**config.mk**
```make
export PLATFORM = asap7
export DESIGN_NAME = receptor_mdio
export DESIGN_NICKNAME = d
export VERILOG_FILES = /design/src/rtl/receptor_mdio.sv
export SDC_FILE = /design/constraint.sdc
export NUM_CORES = 1
export LEC_CHECK = 0
export ABC_AREA = 0
export BUFFER_PORTS_ARGS = -buffer_cell BUFx2_ASAP7_75t_R
export CORE_ASPECT_RATIO = 1.1
export CORE_MARGIN = 0.5
export CORE_UTILIZATION = 50
export CORNER = BC
export CTS_CLUSTER_DIAMETER = 20
export DETAILED_ROUTE_END_ITERATION = 10
export PLACE_DENSITY = 0.75
export SYNTH_ARGS = -nofsm -noshare
export SYNTH_HDL_FRONTEND = slang
export SYNTH_SLANG_ARGS = --single-unit
export TNS_END_PERCENT = 1
```
**constraint.sdc**
```tcl
# times in ps, capacitances in fF
create_clock -name MDC -period 220 [get_ports MDC]
set_clock_uncertainty 20 [all_clocks]
set_input_delay 22 -clock MDC [delete_from_list [all_inputs] [get_ports MDC]]
set_output_delay 22 -clock MDC [all_outputs]
set_load 0.5 [all_outputs]
```
**src/rtl/receptor_mdio.sv**
```systemverilog
`default_nettype none
// +----------------------------------------------------------------------------+
// | Module      : receptor_mdio                                                |
// | Description : MDIO frame receiver on MDC; decodes 32-bit frames into       |
// |               register writes and serialised register reads.               |
// |               Optional macro MDIO_PHYAD_CHECK_EN filters on PHY_ADDR.      |
// | Revision    : 1.0 - initial release                                        |
// +----------------------------------------------------------------------------+
module receptor_mdio #(
    parameter logic [4:0] PHY_ADDR = 5'b00000
) (
    input  logic        MDC,
    input  logic        reset,
    input  logic        MDIO_OUT,
    input  logic        MDIO_OE,
    input  logic [0:15] RD_DATA,
    output logic        MDIO_IN,
    output logic [0:4]  ADDR,
    output logic [0:15] WR_DATA,
    output logic        MDIO_DONE,
    output logic        WR_STB
);

    typedef enum logic [3:0] {
        S_IDLE   = 4'd0,
        S_START  = 4'd1,
        S_OPCODE = 4'd2,
        S_PHYAD  = 4'd3,
        S_REGAD  = 4'd4,
        S_TA     = 4'd5,
        S_WDATA  = 4'd6,
        S_RDATA  = 4'd7,
        S_DONE   = 4'd8
    } state_t;

    state_t      state_q,   state_d;
    logic [4:0]  cnt_q,     cnt_d;
    logic        op_hi_q,   op_hi_d;
    logic        rd_q,      rd_d;
    logic [3:0]  phy_q,     phy_d;
    logic [3:0]  reg_q,     reg_d;
    logic [14:0] wr_sr_q,   wr_sr_d;
    logic [0:15] rd_sr_q,   rd_sr_d;
    logic        mdio_in_q, mdio_in_d;
    logic [0:4]  addr_q,    addr_d;
    logic [0:15] wr_data_q, wr_data_d;
    logic        done_q,    done_d;
    logic        wr_stb_q,  wr_stb_d;

    logic [1:0]  w_op_now;
    logic [4:0]  w_phy_now;
    logic        w_phy_ok;
    logic        w_need_oe;

    assign w_op_now  = {op_hi_q, MDIO_OUT};
    assign w_phy_now = {phy_q, MDIO_OUT};
    // Controller must own the line for header bits and write data; read data time is ours.
    assign w_need_oe = (state_q != S_IDLE) && (state_q != S_RDATA) && (state_q != S_DONE);

`ifdef MDIO_PHYAD_CHECK_EN
    assign w_phy_ok = (w_phy_now == PHY_ADDR);
`else
    logic w_unused_phy;
    assign w_unused_phy = ^{w_phy_now, PHY_ADDR};
    assign w_phy_ok     = 1'b1;
`endif

    always_comb begin
        state_d   = state_q;
        cnt_d     = cnt_q + 5'd1;
        op_hi_d   = op_hi_q;
        rd_d      = rd_q;
        phy_d     = phy_q;
        reg_d     = reg_q;
        wr_sr_d   = wr_sr_q;
        rd_sr_d   = rd_sr_q;
        mdio_in_d = 1'b0;
        addr_d    = addr_q;
        wr_data_d = wr_data_q;
        done_d    = 1'b0;
        wr_stb_d  = 1'b0;

        if (w_need_oe && !MDIO_OE) begin
            state_d = S_IDLE;
            cnt_d   = 5'd0;
        end else begin
            unique case (state_q)
                S_IDLE: begin
                    cnt_d = 5'd0;
                    if (MDIO_OE && !MDIO_OUT) begin
                        state_d = S_START;
                        cnt_d   = 5'd1;
                    end
                end
                S_START: begin
                    if (MDIO_OUT) begin
                        state_d = S_OPCODE;
                    end else begin
                        state_d = S_IDLE;
                        cnt_d   = 5'd0;
                    end
                end
                S_OPCODE: begin
                    if (cnt_q == 5'd2) begin
                        op_hi_d = MDIO_OUT;
                    end else begin
                        rd_d = (w_op_now == 2'b10);
                        if (w_op_now == 2'b01 || w_op_now == 2'b10) begin
                            state_d = S_PHYAD;
                        end else begin
                            state_d = S_IDLE;
                            cnt_d   = 5'd0;
                        end
                    end
                end
                S_PHYAD: begin
                    phy_d = w_phy_now[3:0];
                    if (cnt_q == 5'd8) begin
                        if (w_phy_ok) begin
                            state_d = S_REGAD;
                        end else begin
                            state_d = S_IDLE;
                            cnt_d   = 5'd0;
                        end
                    end
                end
                S_REGAD: begin
                    reg_d = {reg_q[2:0], MDIO_OUT};
                    if (cnt_q == 5'd13) begin
                        addr_d  = {reg_q, MDIO_OUT};
                        state_d = S_TA;
                    end
                end
                S_TA: begin
                    if (cnt_q == 5'd15) begin
                        if (rd_q) begin
                            rd_sr_d   = {RD_DATA[1:15], 1'b0};
                            mdio_in_d = RD_DATA[0];
                            state_d   = S_RDATA;
                        end else begin
                            state_d = S_WDATA;
                        end
                    end
                end
                S_WDATA: begin
                    wr_sr_d = {wr_sr_q[13:0], MDIO_OUT};
                    if (cnt_q == 5'd31) begin
                        wr_data_d = {wr_sr_q, MDIO_OUT};
                        wr_stb_d  = 1'b1;
                        done_d    = 1'b1;
                        state_d   = S_DONE;
                    end
                end
                S_RDATA: begin
                    if (cnt_q == 5'd31) begin
                        done_d  = 1'b1;
                        state_d = S_DONE;
                    end else begin
                        mdio_in_d = rd_sr_q[0];
                        rd_sr_d   = {rd_sr_q[1:15], 1'b0};
                    end
                end
                S_DONE: begin
                    state_d = S_IDLE;
                    cnt_d   = 5'd0;
                end
                default: begin
                    state_d = S_IDLE;
                    cnt_d   = 5'd0;
                end
            endcase
        end
    end

    always_ff @(posedge MDC) begin
        if (reset) begin
            state_q   <= S_IDLE;
            cnt_q     <= 5'd0;
            op_hi_q   <= 1'b0;
            rd_q      <= 1'b0;
            phy_q     <= 4'd0;
            reg_q     <= 4'd0;
            wr_sr_q   <= 15'd0;
            rd_sr_q   <= 16'd0;
            mdio_in_q <= 1'b0;
            addr_q    <= 5'd0;
            wr_data_q <= 16'd0;
            done_q    <= 1'b0;
            wr_stb_q  <= 1'b0;
        end else begin
            state_q   <= state_d;
            cnt_q     <= cnt_d;
            op_hi_q   <= op_hi_d;
            rd_q      <= rd_d;
            phy_q     <= phy_d;
            reg_q     <= reg_d;
            wr_sr_q   <= wr_sr_d;
            rd_sr_q   <= rd_sr_d;
            mdio_in_q <= mdio_in_d;
            addr_q    <= addr_d;
            wr_data_q <= wr_data_d;
            done_q    <= done_d;
            wr_stb_q  <= wr_stb_d;
        end
    end

    assign MDIO_IN   = mdio_in_q;
    assign ADDR      = addr_q;
    assign WR_DATA   = wr_data_q;
    assign MDIO_DONE = done_q;
    assign WR_STB    = wr_stb_q;

endmodule
`default_nettype wire

```
==> results.yml, run 1 <==
detailed_routing:
  ant_nets: 0
  totalWireLength_um: 841
  route.vias.total: 3530
  post-route-drc-count: 0
  route.detailed.vias_per_inst: 6.281
  drt-wirelength-per-cell_um: 1.496
  drt-pass1-iter-count: 4
  drt_first_iter_violations: 99
setup_path:
  critical_path_class: "flip-flop to flip-flop"
  critical_path_required_ps: 239
  startpoint_type: "flip-flop"
  path_max_fanout: 7
  worst_ep_arrival_time_ps: 239
  critPathCaptureType: "flip-flop"
final_layout:
  synthToLayoutAreaGrowth_pct: 24.71
  num_antenna_cells: 0
  drive_above_1_share_pct: 44.88
  nNetsFinal: 503
synthesis:
  synth_sequential_area_ratio_pct: 42.51
  synth_seq_cells: 69
  synth.top_cells.by_area: "DFFHQNx1 43%, OA211x2 15%, AO21x1 8.1%"
  ys.flop_type: "DFFHQNx1"
  synthesis.yosys.warnings: 1
  syn_area_sq_um: 47.33
  syn-num-nets: 399
  most_area_hungry_cell_type_in_the_yosys_netlist: "DFFHQNx1"
  synth.top_cell.area_share_pct: 42.51
  synth.top_cells.by_count: "69 x DFFHQNx1, 61 x OA211x2, 57 x INVx1, 44 x AO21x1, 40 x NAND2x1"
  syn-instance-count: 379
  yosys.cell_count.top_type: "DFFHQNx1"
  asyncSetResetFlopFracSynth_pct: 0
  synth_cell_type_count: 28
  synth_area_per_cell_sq_um: 0.1249
timing:
  totalNegativeSetupSlack_ps: 0
  relSlewSlack_pct: 77.49
  finish_stage_setup_viols: 0
  period_needed_ps: 219.7
  timing.final.crit_share_pct: 99.84
  post-route-worst-setup-slack_ps: 0.3480
  timing.fmax_ghz: 4.553
  tightest_slew_ps: 72.05
  unrepaired_setup_endpoints_after_global_routing: "yes"
  slew_viol_final: 0
  final_hold_viol_count: 0
min_path:
  hold_class: "primary input to flip-flop"
clock_tree:
  cts.path.max_buffers: 2
  clk_transition_reported_paths_ps: 27
  cts.root.buffer_cell: "BUFx2"
  cts.sink_count: 69
  tritoncts.num_buffers: 9
  worstSkewPairLatency_ps: 47
  tritoncts_clock_tree: "done"
  cts_htree_levels: 3
job:
  timing.max_cap.violations: 0
placed_design:
  detailedPlacementHpwl_um: 559.9
  post-place-ws_ps: -3.269
  port_buffers: 43
  final_replace_weighted_congestion: 0.5069
power:
  p_sw_share_pct: 26.21
  switching_component_of_the_power_uw: 239.3
  combPwrFrac_pct: 12.3
  p_leak_uw: 0.04165
  internal-power_uw: 673.8
  vdd.ir_drop.worst_v: 0.005105
  seq_power_share_pct: 52.6
  clkPwrFrac_pct: 35.0
  power_density_mw_per_mm2: 15470
grt:
  grt_start_max_net_pins: 28
  grt_overflow_total: 0
  grt_first_pass_wirelength_mm: 1.397
  grt_pass1_vias: 3379
  grt_use_total_pct: 9.129
floorplan:
  floorplan.rows: 37
  design.portCount: 44
  die_area_sq_um: 115.1
  placeableCoreArea_sq_um: 92.25
  chipHeight_um: 11.20
  starting_density_pct: 51.30
  die_width_um: 10.28
run_status:
  run_status: "finished clean"
-- cells by family after synthesis --
kind of cell    share of synthesized area [%]
flops                                   42.51
simple gates                            19.53
compound gates                          26.89
buf+inv                                 10.38
xor+xnor                               0.6778
-- layout make-up --
type,count,area [sq um]
Clock buffer,11,1.210
Clock inverter,5,0.3645
Fill cell,488,33.23
Inverter,58,2.581
Multi-Input combinational cell,223,22.54
Sequential cell,69,20.15
Tap cell,74,2.158
Timing Repair Buffer,122,10.02
-- per-layer routing --
layer | global-route usage, % | up-vias | wire [um]
M1 | - | 1508 | -
M2 | 20.20 | 1837 | 326
M3 | 18.67 | 154 | 431
M4 | 2.794 | 31 | 66
M5 | 2.720 | 0 | 16
M6 | 0 | 0 | 0
M7 | 0 | - | 0
-- layout by cell type, fill, tap and decap left out, types with 2 or more instances in the layout --
| cell | instances |
|---|---|
| INVx1 | 55 |
| AND2x2 | 4 |
| NAND2x1 | 40 |
| NOR2x1 | 20 |
| OR5x1 | 2 |
| INVx3 | 5 |
| OA21x2 | 4 |
| OA211x2 | 61 |
| BUFx3 | 27 |
| AND5x1 | 3 |
| AND4x1 | 7 |
| INVx2 | 3 |
| OR4x1 | 3 |
| AOI211x1 | 2 |
| BUFx2 | 94 |
| AND3x1 | 12 |
| AO32x1 | 2 |
| AO21x1 | 43 |
| OR2x2 | 2 |
| DFFHQNx1 | 67 |
| BUFx6f | 10 |
| OAI21x1 | 2 |
| DFFHQNx2 | 2 |
| OR3x1 | 7 |
-- per-stage QoR --
stage | cells | hold slack (ps) | power (uW) | utilization (%) | cell area, sq um
after global placement | 502 | 13.67 | 593.0 | 58.32 | 53.80
after detailed placement | 502 | 14.11 | 594.2 | 58.32 | 53.80
after global routing | 562 | 1.554 | 935.5 | 63.98 | 59.02
final | 562 | 4.413 | 913.1 | 63.98 | 59.02
after CTS | 558 | 3.024 | 910.4 | 63.19 | 58.29
after floorplan | 379 | -3.266 | 569.2 | - | 47.34
-- state kept, by name, summed over array words and instances (netlist names) --
signal	count
WR_STB	1
MDIO_DONE	1
rd_q	1
state_q	4
wr_sr_q	15
MDIO_IN	1
WR_DATA	16
rd_sr_q	15
reg_q	4
cnt_q	5
ADDR	5
op_hi_q	1
-- power by group through the flow --
| stage | Clock, uW | Combinational (uW) | Sequential (uW) |
|---|---|---|---|
| finish | 320 | 113 | 481 |
| global route | 336 | 118 | 481 |
| CTS | 320 | 111 | 480 |
| detailed placement | 0 | 95.1 | 499 |
| global placement | 0 | 94.2 | 499 |
| floorplan | 0 | 70.1 | 499 |
-- path summary, 6_finish.rpt --
kind,from,endpoint,slack [ps],depth (start not counted)
min,RD_DATA[0],MDIO_IN,4,5
max reg2reg,cnt_q[2],rd_sr_q[5],0.3,7
min reg2reg,rd_sr_q[14],rd_sr_q[14],29,3
max,cnt_q[2],rd_sr_q[5],0.3,7
-- what timing repair did --
| action | 4_1_cts | 5_1_grt |
|---|---|---|
| resized for setup | 0 | 11 |
| endpoints found under the hold margin | 27 | 1 |
| gates cloned | 0 | 2 |
| pin swaps | 1 | 10 |
| hold buffers | 40 | 1 |
| endpoints found under the setup margin | 12 | 27 |
| setup buffers | 0 | 1 |
-- critical path, cell delays in order (launching register included) --
cell and delay (ps):
DFFHQNx2 46, OR4x1 38, OR2x2 20, AO21x1 15, AO21x2 23, BUFx6f 18
NAND2x1 8, OA211x2 20
No activity file was read; power rests on OpenSTA's default activity.
==> run 2: changes to the inputs <==
--- a/config.mk
+++ b/config.mk
@@ -13,7 +13,7 @@
 export CORNER = BC
 export CTS_CLUSTER_DIAMETER = 20
 export DETAILED_ROUTE_END_ITERATION = 10
-export PLACE_DENSITY = 0.75
+export PLACE_DENSITY = 0.81
 export SYNTH_ARGS = -nofsm -noshare
 export SYNTH_HDL_FRONTEND = slang
 export SYNTH_SLANG_ARGS = --single-unit
==> run 2 against run 1 <==
  * Combinational power up 6%
  * The run now ends with negative setup slack unresolved
  * Critical path type unchanged
  * Critical path depth is 1 higher
  * Flip-flop and latch count unchanged
  * Die area stayed put
  * Register-to-register slack lost 2 ps
==> results.yml, run 2 (synthesis results as in run 1) <==
final_layout:
  drive_above_1_share_pct: 44.17
  most-common-layout-cells: "93 x BUFx2, 68 x DFFHQNx1, 61 x OA211x2"
  commonest_non_fill_non_tap_cell_in_the_layout: "BUFx2"
  post-route-cell-area_sq_um: 59.21
  largest_register_ff_count: 16
  nNetsFinal: 504
  num_antenna_cells: 0
  final_cells: 563
  synthToLayoutAreaGrowth_pct: 25.11
  utilization_pct: 64.19
setup_path:
  critPathCaptureType: "flip-flop"
  worst_ep_arrival_time_ps: 249
  path_max_fanout: 4
  startpoint_type: "flip-flop"
  critical_path_required_ps: 247
  critical_path_class: "flip-flop to flip-flop"
  worst_reg2reg_path_length_in_cells: 8
clock_tree:
  cts_htree_levels: 3
  tritoncts.num_buffers: 9
  cts.sink_count: 69
  worstSkewPairLatency_ps: 46
  cts.path.max_buffers: 2
  clk_transition_reported_paths_ps: 25
  tritoncts_clock_tree: "done"
  cts.root.buffer_cell: "BUFx2"
detailed_routing:
  m2_length_um: 318
  route.vias.total: 3662
  post-route-drc-count: 0
  m3RoutedLength_um: 435
  drt-wirelength-per-cell_um: 1.528
  route.detailed.vias_per_inst: 6.504
  m4_wirelength_um: 76
  drt_first_iter_violations: 133
  ant_nets: 0
  drt-pass1-iter-count: 4
  totalWireLength_um: 860
grt:
  grt_start_max_net_pins: 28
  grt_first_pass_wirelength_mm: 1.474
  grt_pass1_vias: 3520
  grt_overflow_total: 0
  grt_use_total_pct: 9.738
placed_design:
  port_buffers: 43
  dpl.cell_count: 506
  detailedPlacementHpwl_um: 584.7
  dpl_cell_area_sq_um: 54.09
  final_replace_weighted_congestion: 0.5231
timing:
  final_hold_viol_count: 0
  timing.final.crit_share_pct: 100.9
  period_needed_ps: 222.0
  post-route-worst-setup-slack_ps: -2.024
  relSlewSlack_pct: 80.19
  tightest_slew_ps: 63.39
  hold_slack_ps: 5.877
  slew_viol_final: 0
  finish_stage_setup_viols: 3
  unrepaired_setup_endpoints_after_global_routing: "yes"
  timing.fmax_ghz: 4.504
power:
  seq_power_share_pct: 47.9
  switching_component_of_the_power_uw: 226.2
  internal-power_uw: 774.4
  clkPwrFrac_pct: 40.1
  finalPower_uw: 1001
  p_leak_uw: 0.04170
  combPwrFrac_pct: 12.0
  p_sw_share_pct: 22.61
  power_density_mw_per_mm2: 16900
  vdd.ir_drop.worst_v: 0.006960
floorplan:
  floorplan.rows: 37
  starting_density_pct: 51.30
  chipHeight_um: 11.20
  die_width_um: 10.28
  placeableCoreArea_sq_um: 92.25
  die_area_sq_um: 115.1
  design.portCount: 44
min_path:
  hold_class: "primary input to flip-flop"
  whs_path_depth: 5
run_status:
  run_status: "complete, but fails checks"
  failed_checks: "negative setup slack"
job:
  timing.max_cap.violations: 0
-- run 2: cell count changes in the layout (fill, tap and decap cells not counted), sizes merged --
cell,before,now
BUF,133,139
INV,63,58
-- run 2: path summary, 6_finish.rpt --
kind / from / endpoint / slack (ps)
max reg2reg: cnt_q[2] / state_q[0] / -2
max: cnt_q[2] / state_q[0] / -2
min: RD_DATA[0] / MDIO_IN / 6
min reg2reg: rd_sr_q[14] / rd_sr_q[14] / 30
-- run 2: worst max-delay path, cell delays in order (launching register included) --
cell and delay, ps:
DFFHQNx2 45, OR4x1 31, BUFx3 18, OA211x2 22, OR3x1 21, AOI211x1 19, BUFx3 21, NOR2x1 8
OA21x2 17
-- run 2: area by class of cell --
type,count,area [sq um]
clock buffer,16,2.100
tap,74,2.158
multi-input combinational,223,22.31
inverter,58,2.552
sequential,69,20.14
fill,481,33.04
timing repair buffer,123,9.958
-- run 2: what timing repair did --
action                                  CTS  global route
gates resized for setup                   0             1
hold buffers                             40             0
pin swaps                                 4             0
setup buffers                             1             0
hold endpoints to repair                 27             0
gates cloned                              0             0
endpoints found under the setup margin    3             7
-- run 2: per-stage QoR --
stage	worst slack, ps	TNS, ps
after global placement	-1.819	-4.587
final	-2.024	-3.886
after CTS	0.3317	0
after floorplan	-17.23	-217.7
after detailed placement	-5.037	-13.64
after global routing	-7.435	-20.13
-- run 2: layer usage --
layer / up-vias / global-route usage (%) / part of all wire (%)
M5: 0 / 3.749 / 3.5
M4: 39 / 3.311 / 8.8
M7: - / 0 / 0
M6: 0 / 0 / 0
M2: 1900 / 20.86 / 37
M3: 213 / 19.62 / 51
M1: 1510 / - / -
-- run 2: power by group through the flow --
stage	Combinational, uW	Sequential, uW	Clock [uW]
finish	120	479	401
global route	125	480	417
CTS	119	479	403
detailed placement	103	499	0
global placement	102	499	0
floorplan	70.1	499	0
==> run 3: changes to the inputs <==
--- a/config.mk
+++ b/config.mk
@@ -6,7 +6,7 @@
 export NUM_CORES = 1
 export LEC_CHECK = 0
 export ABC_AREA = 0
-export BUFFER_PORTS_ARGS = -buffer_cell BUFx2_ASAP7_75t_R
+export BUFFER_PORTS_ARGS = -buffer_cell BUFx3_ASAP7_75t_R
 export CORE_ASPECT_RATIO = 1.1
 export CORE_MARGIN = 0.5
 export CORE_UTILIZATION = 50
==> run 3 against run 2 <==
  * The run now ends clean
  * Register-to-register slack better by 5 ps
  * Sequential share of layout area down 0.22 points
  * Die area unchanged
  * Routed wire length up 0.35%
  * First-iteration DRC count up 17%
  * Count of clock-buffer cells in the layout unchanged
  * Non-clock buffer count up 5
  * Flip-flop and latch count unchanged
  * Clock power down 25%
  * Cell area up 0.79%
  * Via count up 2.3%
  * Global-route usage down 0.13 points
  * Critical endpoint is now rd_sr_q[5]
==> results.yml, run 3 (synthesis results as in run 1) <==
grt:
  grt_start_max_net_pins: 28
  grt_overflow_total: 0
  grt_first_pass_wirelength_mm: 1.448
  grt_use_total_pct: 9.611
  grt_pass1_vias: 3520
floorplan:
  design.portCount: 44
  die_area_sq_um: 115.1
  placeableCoreArea_sq_um: 92.25
  floorplan.rows: 37
  chipHeight_um: 11.20
  starting_density_pct: 51.30
  die_width_um: 10.28
timing:
  finish_stage_setup_viols: 0
  unrepaired_setup_endpoints_after_global_routing: "yes"
  timing.final.crit_share_pct: 98.79
  tightest_slew_ps: 87.03
  totalNegativeSetupSlack_ps: 0
  slew_viol_final: 0
  final_hold_viol_count: 0
  timing.fmax_ghz: 4.601
  relSlewSlack_pct: 72.80
  period_needed_ps: 217.3
  hold_slack_ps: 6.565
detailed_routing:
  drt_first_iter_violations: 156
  totalWireLength_um: 863
  route.vias.total: 3745
  route.detailed.vias_per_inst: 6.593
  post-route-drc-count: 0
  ant_nets: 0
  drt-pass1-iter-count: 4
  drt-wirelength-per-cell_um: 1.519
final_layout:
  post-route-cell-area_sq_um: 59.68
  synthToLayoutAreaGrowth_pct: 26.09
  drive_above_1_share_pct: 45.55
  largest_register_ff_count: 16
  nNetsFinal: 509
  final_cells: 568
  most-common-layout-cells: "80 x BUFx3, 66 x DFFHQNx1, 61 x OA211x2"
  commonest_non_fill_non_tap_cell_in_the_layout: "BUFx3"
  fillerInstances: 448
  num_antenna_cells: 0
run_status:
  run_status: "finished clean"
setup_path:
  path_max_fanout: 11
  critPathCaptureType: "flip-flop"
  worst_ep_arrival_time_ps: 236
  critical_path_required_ps: 239
  critical_path_class: "flip-flop to flip-flop"
  startpoint_type: "flip-flop"
placed_design:
  port_buffers: 43
  final_replace_weighted_congestion: 0.5104
  dpl.cell_count: 507
  detailedPlacementHpwl_um: 574.9
  dpl_cell_area_sq_um: 54.75
clock_tree:
  cts.root.buffer_cell: "BUFx2"
  cts_htree_levels: 3
  cts.sink_count: 69
  cts.path.max_buffers: 2
  clk_transition_reported_paths_ps: 23
  worstSkewPairLatency_ps: 47
  tritoncts_clock_tree: "done"
  tritoncts.num_buffers: 9
power:
  power_density_mw_per_mm2: 15240
  p_leak_uw: 0.04275
  vdd.ir_drop.worst_v: 0.004344
min_path:
  hold_class: "primary input to flip-flop"
job:
  timing.max_cap.violations: 0
## run 3: changes by cell type in the layout (fill, tap and decap cells not counted), sizes merged
cell  previous run  this run
BUF            139       144
## run 3: path summary, 6_finish.rpt
| kind | from | to | slack [ps] | depth (start not counted) |
|---|---|---|---|---|
| setup / recovery | state_q[1] | rd_sr_q[5] | 3 | 6 |
| hold / removal | RD_DATA[0] | MDIO_IN | 7 | 5 |
| setup reg to reg | state_q[1] | rd_sr_q[5] | 3 | 6 |
| hold reg to reg | rd_sr_q[14] | rd_sr_q[14] | 29 | 3 |
## run 3: final cells by class
type | instances | area (sq um) | area share (%)
clock buffers | 16 | 1.487 | 2.492
flip-flops and latches | 69 | 20.16 | 33.79
repair buffers | 128 | 10.98 | 18.40
multi-input cells | 223 | 22.31 | 37.38
inverters | 58 | 2.581 | 4.324
well taps | 74 | 2.158 | 3.616
## run 3: report_power, final
part / internal, uW / switching, uW
registers: 476 / 4.78
clock network: 144 / 157
logic: 72.3 / 55.5
total: 692 / 218
## run 3: per-layer routing
metal | GRT usage [%] | routed length (um) | up-vias
M1 | - | - | 1520
M2 | 20.13 | 314 | 1979
M3 | 19.86 | 442 | 211
M4 | 2.691 | 76 | 35
M5 | 4.153 | 30 | 0
M6 | 0 | 0 | 0
M7 | 0 | 0 | -
## run 3: metrics by stage
stage / utilization (%) / total power [uW] / setup slack [ps]
after floorplan: - / 569.2 / -17.23
after global placement: 59.35 / 603.3 / 1.394
after detailed placement: 59.35 / 604.4 / 0.1917
after CTS: 64.12 / 904.1 / 0.5732
after global routing: 64.69 / 933.4 / -1.685
final: 64.69 / 909.6 / 2.653
## run 3: worst max-delay path: stages, from the launching register on
cell,delay [ps]
DFFHQNx2,54
OR4x1,30
OA211x2,30
AO21x2,23
BUFx6f,18
NAND2x1,10
OA211x2,20
## run 3: timing repair
item	in CTS	in global routing
setup buffers	0	4
setup endpoints to repair	0	19
resized for setup	0	6
hold buffers	40	0
endpoints found under the hold margin	27	0
